### src/rtl/dmem_arb_pkg.sv
// Shared types for the data-memory arbiter.
// Request buffer layout, FSM states and bus widths.
package dmem_arb_pkg;

  localparam int DMEM_AW = 32;
  localparam int DMEM_DW = 32;

  typedef enum logic [1:0] {
    IDLE    = 2'd0,
    PENDING = 2'd1,
    RESP    = 2'd2
  } arb_state_e;

  typedef struct packed {
    logic               write;
    logic [DMEM_AW-1:0] addr;
    logic [DMEM_DW-1:0] wdata;
  } req_buf_t;

endpackage

### src/rtl/dmem_arbiter.sv
// Data-memory port arbiter: core first, secondary via one-entry buffer.
// Define DMEM_ARB_STARVE_EN to compile in the starvation guard.
module dmem_arbiter
  import dmem_arb_pkg::*;
#(
  parameter int MAX_WAIT = 15
) (
  input  logic               clock,
  input  logic               rst,
  input  logic               cpu_mem_read,
  input  logic               cpu_mem_write,
  input  logic [DMEM_AW-1:0] cpu_address,
  input  logic [DMEM_DW-1:0] cpu_write_data,
  output logic [DMEM_DW-1:0] cpu_read_data,
  output logic               cpu_stall,
  input  logic               sec_req_valid,
  output logic               sec_req_ready,
  input  logic               sec_req_write,
  input  logic [DMEM_AW-1:0] sec_req_addr,
  input  logic [DMEM_DW-1:0] sec_req_wdata,
  output logic               sec_rsp_valid,
  input  logic               sec_rsp_ready,
  output logic [DMEM_DW-1:0] sec_rsp_rdata,
  output logic               m_re,
  output logic               m_we,
  output logic [DMEM_AW-1:0] m_addr,
  output logic [DMEM_DW-1:0] m_wdata,
  input  logic [DMEM_DW-1:0] m_rdata
);

  if (MAX_WAIT < 1 || MAX_WAIT > 255) begin : g_bad_max_wait
    $error("dmem_arbiter: MAX_WAIT out of range");
  end

  arb_state_e         state_q, state_d;
  req_buf_t           buf_q, buf_d;
  logic [DMEM_DW-1:0] rsp_rdata_q, rsp_rdata_d;

  logic core_busy;
  logic pending;
  logic steal;
  logic issue;

  assign core_busy = cpu_mem_read | cpu_mem_write;
  assign pending   = (state_q == PENDING);

`ifdef DMEM_ARB_STARVE_EN
  logic [7:0] wait_cnt_q, wait_cnt_d;

  assign steal = pending & core_busy &
                 (wait_cnt_q == 8'(MAX_WAIT));

  always_comb begin
    wait_cnt_d = wait_cnt_q;
    if (state_q == IDLE && sec_req_valid) begin
      wait_cnt_d = '0;
    end else if (pending && core_busy && !steal) begin
      if (wait_cnt_q < 8'(MAX_WAIT)) begin
        wait_cnt_d = wait_cnt_q + 8'd1;
      end
    end
  end

  always_ff @(posedge clock or posedge rst) begin
    if (rst) begin
      wait_cnt_q <= '0;
    end else begin
      wait_cnt_q <= wait_cnt_d;
    end
  end
`else
  assign steal = 1'b0;
`endif

  // A stolen slot counts as an issue even though the core is busy.
  assign issue = pending & (~core_busy | steal);

  always_comb begin
    state_d     = state_q;
    buf_d       = buf_q;
    rsp_rdata_d = rsp_rdata_q;
    unique case (state_q)
      IDLE: begin
        if (sec_req_valid) begin
          buf_d.write = sec_req_write;
          buf_d.addr  = sec_req_addr;
          buf_d.wdata = sec_req_wdata;
          state_d     = PENDING;
        end
      end
      PENDING: begin
        if (issue) begin
          rsp_rdata_d = buf_q.write ? '0 : m_rdata;
          state_d     = RESP;
        end
      end
      RESP: begin
        if (sec_rsp_ready) begin
          state_d = IDLE;
        end
      end
      default: state_d = IDLE;
    endcase
  end

  always_ff @(posedge clock or posedge rst) begin
    if (rst) begin
      state_q     <= IDLE;
      buf_q       <= '0;
      rsp_rdata_q <= '0;
    end else begin
      state_q     <= state_d;
      buf_q       <= buf_d;
      rsp_rdata_q <= rsp_rdata_d;
    end
  end

  always_comb begin
    m_re    = 1'b0;
    m_we    = 1'b0;
    m_addr  = '0;
    m_wdata = '0;
    if (issue) begin
      m_re    = ~buf_q.write;
      m_we    = buf_q.write;
      m_addr  = buf_q.addr;
      m_wdata = buf_q.write ? buf_q.wdata : '0;
    end else if (core_busy) begin
      m_re    = cpu_mem_read;
      m_we    = cpu_mem_write;
      m_addr  = cpu_address;
      m_wdata = cpu_write_data;
    end
  end

  assign cpu_read_data = steal ? '0 : m_rdata;
  assign cpu_stall     = steal;
  assign sec_req_ready = (state_q == IDLE);
  assign sec_rsp_valid = (state_q == RESP);
  assign sec_rsp_rdata = rsp_rdata_q;

endmodule

### config.mk
export PLATFORM = ihp-sg13g2
export DESIGN_NAME = dmem_arbiter
export DESIGN_NICKNAME = d
export VERILOG_FILES = /design/src/rtl/dmem_arb_pkg.sv /design/src/rtl/dmem_arbiter.sv
export SDC_FILE = /design/constraint.sdc
export NUM_CORES = 1
export LEC_CHECK = 0
export BUFFER_PORTS_ARGS = -buffer_cell sg13g2_buf_2
export CAP_MARGIN = 20
export CORE_MARGIN = 24
export CORE_UTILIZATION = 50
export DETAILED_ROUTE_END_ITERATION = 10
export PLACE_DENSITY = 0.83
export SETUP_SLACK_MARGIN = 0.05
export SLEW_MARGIN = 10
export SYNTH_ARGS = -nofsm -noshare
export SYNTH_HDL_FRONTEND = slang
export SYNTH_SLANG_ARGS = --single-unit
### constraint.sdc
create_clock -name clock -period 6.2 [get_ports clock]
set_input_delay 1.55 -clock clock [delete_from_list [all_inputs] [get_ports clock]]
set_output_delay 1.55 -clock clock [all_outputs]
set_load 0.03 [all_outputs]
==> results.py, run 1 <==
metrics = {
    "floorplan": {
        "start_util_pct": 51.3,
        "num_tap_cells": 0,
        "die_x_um": 184,
        "dieHeight_um": 184,
        "ioPinCount": 300,
        "fp-row-count": 35,
        "dieArea_sq_um": 33700,
        "core_area_sq_um": 17900,
    },
    "power": {
        "power.switching_mw": 0.686,
        "power.leakage_nw": 461,
        "sw_frac_of_total_pct": 27.0,
        "clock_power_share_pct": 14.2,
        "internal_power_mw": 1.86,
        "p_comb_share_pct": 30.5,
        "ir_drop_v": 0.00309,
        "total_power_mw": 2.54,
        "power_density_nw_per_um2": 212,
        "p_seq_share_pct": 55.3,
    },
    "place": {
        "port_buffers": 298,
        "globalplace.congestion": 0.641,
        "placed_area_sq_um": 11500,
        "hpwl_um": 21200,
        "place_ws_ns": 1.80,
    },
    "cells_and_area": {
        "drive_gt1_share_pct": 38.8,
        "n_antenna_cell": 0,
        "fin_nets": 975,
        "synthToLayoutAreaGrowth_pct": 30.6,
        "final_cell_area_sq_um": 12000,
    },
    "sta": {
        "tns_ns": 0,
        "slew_violations": 0,
        "report.final.setup_viol": 0,
        "hold_slack_ns": 0.307,
        "period_minus_slack_ns": 4.38,
        "worstMarginPinSlew_ns": 0.485,
        "fin_worst_skew_ns": 0.00530,
        "fmax_mhz": 228,
        "rsz0062_at_grt": "false",
        "finalHoldViolations": 0,
        "drv_fanout": 1,
        "period_share_pct": 70.7,
        "slew_headroom_pct": 80.7,
        "worst_slack_ns": 1.82,
    },
    "synthesis": {
        "syn_area_sq_um": 9190,
        "synthMuxAreaShare_pct": 19.2,
        "synth_compound_area_share_pct": 6.52,
        "synth_xor_xnor_area_share_pct": 0,
        "synth_top_area_cell": "dfrbpq_1",
        "ys_ff_latch": 99,
        "synth_fp_nets": 669,
        "synth_area_leaders": "dfrbpq_1, mux2_1, o21ai_1, nand2_1, inv_1",
        "synth_cell_type_count": 20,
        "seq_area_frac_synth_pct": 52.8,
        "yosysMostFrequentCell": "dfrbpq_1",
        "synthCells": 502,
        "synth-simple-area-share_pct": 9.44,
        "synth.top_cell.area_share_pct": 52.8,
        "synth_flop_cell": "dfrbpq_1",
        "synthTopCellsByCount": "dfrbpq_1, mux2_1, inv_1",
        "ys_warn_count": 1,
        "synth_comb_area_leader": "multiplexers",
        "avgSynthCellArea_sq_um": 18.3,
    },
    "grt": {
        "grt_overflow_total": 0,
        "antenna_found_initial": 0,
        "grt_max_degree": 17,
        "grt_usage_pct": 9.53,
        "grt_pass1_wl_um": 35100,
        "grt_pass1_vias": 4647,
    },
    "cts": {
        "h-tree-depth": 4,
        "post_cts_resized": 0,
        "root_buffer": "buf_4",
        "clk_latency_ns": 0.34,
        "path_clk_slew_ns": 0.04,
        "numCtsBuffers": 17,
        "cts_setup_buffers": 0,
        "cts.sinks": 99,
        "holdBufCountCts": 0,
        "cts_tree": "done",
        "clock_path_buffers": 2,
    },
    "run_status": {
        "status": "finished with violations",
        "violations": "max-fanout violations",
    },
    "detailed_routing": {
        "wl_um": 24600,
        "antenna_left": 0,
        "routedWlPerCell_um": 30.0,
        "drc": 0,
        "drt_iter0_markers": 175,
        "vias": 4310,
        "viasPerCell": 5.26,
        "firstDrtPassIters": 4,
    },
    "min_path": {
        "worstHoldEndpoint": "state_q[0]$_DFFE_PP0P_",
        "hold_path.class": "register to register",
        "whs_path_depth": 1,
        "hold_path_startpoint": "state_q[1]$_DFFE_PP0P_",
    },
    "worst_setup_path": {
        "critPathMaxStageDelay_ns": 0.43,
        "reg2reg_depth": 6,
        "r2r_slack_ns": 4.52,
        "worstPathArrival_ns": 2.83,
        "worstReg2RegStart": "state_q[0]$_DFFE_PP0P_",
        "path_max_fanout": 8,
        "cpMaxStageDelayCell": "nand4_1",
        "critical_path_required_ns": 4.65,
        "end_kind": "output port",
        "r2r_end": "sec_rsp_rdata[18]$_DFFE_PP0P_",
        "path_cells": "buf_2 > nor2_2 > nand4_1 > buf_1 > buf_1 > o21ai_1 > buf_2",
        "start_kind": "input port",
        "critical_path_class": "input port to output port",
    },
    "job": {
        "maxCapViolCount": 0,
    },
}
[routing by layer]
metal   vias up  global-route usage (%)  wire length [um]
Metal1     2270                       -                 -
Metal2     1964                    23.4             13000
Metal3       76                    15.5             11200
Metal4        0                  0.0933               448
Metal5        -                       0                 0
[registers in the layout (all words and copies together), names as in the netlist]
signal         count
state_q            2
buf_q             65
sec_rsp_rdata     32
[worst max-delay path by stage]
stage | startpoint | endpoint | cells after the start
3_3_place_gp | cpu_mem_write | m_wdata[27] | 7
5_1_grt | cpu_mem_read | m_wdata[12] | 9
3_5_place_dp | cpu_mem_write | m_wdata[12] | 9
2_1_floorplan | cpu_mem_write | m_addr[10] | 6
6_report | cpu_mem_write | m_wdata[28] | 7
4_1_cts | cpu_mem_write | m_wdata[12] | 9
[worst max-delay path, delay by kind of cell]
| family | cells | cell delay, ns |
|---|---|---|
| buffers and inverters | 4 | 0.65 |
| AND/OR/NAND/NOR | 2 | 0.50 |
| AO/OA/AOI/OAI | 1 | 0.13 |
[cell type report]
class | instances | area (sq um)
clock inverter | 13 | 70.8
clock buffer | 17 | 392
multi-input combinational | 271 | 3230
inverter | 67 | 365
timing repair buffer | 351 | 3090
sequential | 99 | 4850
fill | 859 | 5910
tie | 1 | 7.26
[cell usage in the layout (no fill, tap or decap)]
| master | netlist | layout |
|---|---|---|
| nand2_1 | 65 | 65 |
| buf_8 | 6 | 16 |
| buf_2 | 5 | 298 |
| mux2_1 | 97 | 97 |
| nand4_1 | 1 | 1 |
| nand3_1 | 1 | 1 |
| a21oi_1 | 1 | 1 |
| nor2_1 | 1 | 1 |
| nand2b_1 | 2 | 2 |
| buf_1 | 38 | 53 |
| dfrbpq_1 | 99 | 99 |
| buf_4 | 13 | 1 |
| nor2b_1 | 34 | 34 |
| o21ai_1 | 65 | 65 |
| tielo | 1 | 1 |
| or2_1 | 1 | 1 |
| inv_1 | 67 | 80 |
| nor2_2 | 2 | 2 |
| nand2_2 | 1 | 1 |
[power groups by stage]
stage / logic, mW / registers (mW) / clock network [mW]
after floorplan: 0.476 / 1.47 / 0
after detailed placement: 0.775 / 1.42 / 0
after CTS: 0.780 / 1.41 / 0.370
after global placement: 0.762 / 1.40 / 0
final: 0.775 / 1.41 / 0.362
after global routing: 0.832 / 1.43 / 0.396
[logic make-up after synthesis]
logic type | Yosys count
simple gates | 108
other cells | 1
flops | 99
buf+inv | 131
compound gates | 66
mux | 97
[through the flow]
stage / cells / utilization [%]
after global routing: 819 / 67.0
after CTS: 819 / 67.0
after detailed placement: 789 / 64.4
after floorplan: 502 / -
after global placement: 789 / 64.4
final: 819 / 67.0
Note: power is estimated with default switching activity, not from simulation.
==> inputs of run 2 (changes only) <==
--- a/config.mk
+++ b/config.mk
@@ -8,9 +8,9 @@
 export BUFFER_PORTS_ARGS = -buffer_cell sg13g2_buf_2
 export CAP_MARGIN = 20
 export CORE_MARGIN = 24
-export CORE_UTILIZATION = 50
+export CORE_UTILIZATION = 47
 export DETAILED_ROUTE_END_ITERATION = 10
-export PLACE_DENSITY = 0.83
+export PLACE_DENSITY = 0.78
 export SETUP_SLACK_MARGIN = 0.05
 export SLEW_MARGIN = 10
 export SYNTH_ARGS = -nofsm -noshare
==> constraint.sdc (replaced) <==
create_clock -name clock -period 4.5 [get_ports clock]
set_input_delay 1.125 -clock clock [delete_from_list [all_inputs] [get_ports clock]]
set_output_delay 1.125 -clock clock [all_outputs]
set_load 0.03 [all_outputs]
==> results.py, run 2 (same netlist as run 1, synthesis figures left out) <==
metrics = {
    "run_status": {
        "status": "finished with violations",
        "violations": "max-fanout violations",
    },
    "cts": {
        "cts_setup_buffers": 0,
        "numCtsBuffers": 17,
        "root_buffer": "buf_8",
        "path_clk_slew_ns": 0.03,
        "cts.sinks": 99,
        "post_cts_resized": 0,
        "cts_tree": "done",
        "clock_path_buffers": 2,
        "holdBufCountCts": 0,
        "h-tree-depth": 4,
        "clk_latency_ns": 0.29,
    },
    "floorplan": {
        "num_tap_cells": 0,
        "fp-row-count": 36,
        "ioPinCount": 300,
        "die_x_um": 188,
        "dieArea_sq_um": 35300,
        "dieHeight_um": 188,
        "start_util_pct": 48.3,
        "core_area_sq_um": 19000,
    },
    "worst_setup_path": {
        "r2r_slack_ns": 2.74,
        "critical_path_class": "input port to output port",
        "path_cells": "buf_2 > nor2_2 > nand4_1 > buf_1 > buf_1 > o21ai_1 > buf_2",
        "critPathMaxStageDelay_ns": 0.30,
        "cpMaxStageDelayCell": "nand4_1",
        "r2r_end": "sec_rsp_rdata[7]$_DFFE_PP0P_",
        "start_kind": "input port",
        "worstReg2RegStart": "state_q[1]$_DFFE_PP0P_",
        "reg2reg_depth": 8,
        "worstPathArrival_ns": 2.25,
        "crit_family": "buffers and inverters",
        "path_max_fanout": 8,
        "critical_path_required_ns": 3.38,
        "end_kind": "output port",
        "path_buf_inv": 4,
    },
    "cells_and_area": {
        "largest_reg_flops": 65,
        "fin_nets": 975,
        "top_register": "buf_q",
        "utilization_pct": 65.0,
        "fill_cells": 921,
        "final_cell_mix": "buf_2, dfrbpq_1, mux2_1",
        "n_antenna_cell": 0,
        "final_common_cell": "buf_2",
        "drive_gt1_share_pct": 38.8,
        "synthToLayoutAreaGrowth_pct": 34.5,
    },
    "sta": {
        "worst_slack_ns": 1.12,
        "fmax_mhz": 296,
        "tns_ns": 0,
        "drv_fanout": 1,
        "slew_headroom_pct": 87.6,
        "period_minus_slack_ns": 3.38,
        "report.final.setup_viol": 0,
        "slew_violations": 0,
        "fin_worst_skew_ns": 0.00277,
        "period_share_pct": 75.0,
        "finalHoldViolations": 0,
        "rsz0062_at_grt": "false",
        "worstMarginPinSlew_ns": 0.310,
    },
    "detailed_routing": {
        "antenna_left": 0,
        "drc": 0,
        "wl_um": 24700,
        "vias": 4340,
        "firstDrtPassIters": 4,
        "viasPerCell": 5.30,
        "drt_iter0_markers": 180,
        "routedWlPerCell_um": 30.1,
    },
    "place": {
        "place_ws_ns": 1.10,
        "globalplace.congestion": 0.633,
        "hpwl_um": 21100,
        "port_buffers": 298,
    },
    "min_path": {
        "hold_path.class": "register to register",
        "hold_path_startpoint": "state_q[1]$_DFFE_PP0P_",
        "whs_path_depth": 1,
        "worstHoldEndpoint": "state_q[0]$_DFFE_PP0P_",
    },
    "grt": {
        "grt_pass1_wl_um": 36100,
        "grt_overflow_total": 0,
        "antenna_found_initial": 0,
        "grt_pass1_vias": 4666,
        "grt_usage_pct": 9.21,
        "grt_max_degree": 17,
    },
    "job": {
        "maxCapViolCount": 0,
    },
    "power": {
        "ir_drop_v": 0.00373,
        "power.leakage_nw": 520,
        "power_density_nw_per_um2": 308,
        "total_power_mw": 3.81,
    },
}
## run 2: cell types whose count changed in the layout (fill, tap and decap cells not counted)
cell and change:
buf_16 +16, buf_4 -1, buf_8 -15
## run 2: worst max-delay path by stage
stage	start	endpoint	slack [ns]	cells after the start
finish	cpu_mem_write	m_wdata[15]	1.12	7
global route	cpu_mem_write	m_wdata[16]	0.99	7
CTS	cpu_mem_write	m_wdata[16]	1.09	7
detailed placement	cpu_mem_write	m_wdata[15]	1.10	7
global placement	cpu_mem_write	m_wdata[22]	1.16	7
floorplan	rst	buf_q[0]$_DFFE_PP0P_	1.46	1
## run 2: through the flow
| stage | instances | hold WS, ns | instance area [sq um] |
|---|---|---|---|
| floorplan | 502 | 0.265 | 9190 |
| global placement | 789 | 0.291 | 11500 |
| detailed placement | 789 | 0.290 | 11500 |
| CTS | 819 | 0.298 | 12400 |
| global route | 819 | 0.317 | 12400 |
| finish | 819 | 0.295 | 12400 |
## run 2: cell type report
class	count	area, sq um	area share (%)
Multi-Input combinational cell	271	3230	26.1
Sequential cell	99	4850	39.3
Clock buffer	17	749	6.06
Clock inverter	13	70.8	0.573
Tie cell	1	7.26	0.0587
Timing Repair Buffer	351	3090	25.0
Inverter	67	365	2.95
## run 2: where the power goes
group          total, mW  switching, mW  internal, mW
sequential          1.94          0.153          1.79
combinational       1.06          0.563         0.496
clock              0.810          0.269         0.540
## run 2: per-layer routing
metal | up-vias | global-route usage [%] | routed length [um]
Metal1 | 2272 | - | -
Metal2 | 1995 | 23.3 | 13400
Metal3 | 70 | 14.5 | 10900
Metal4 | 3 | 0 | 376
Metal5 | - | 0 | 18
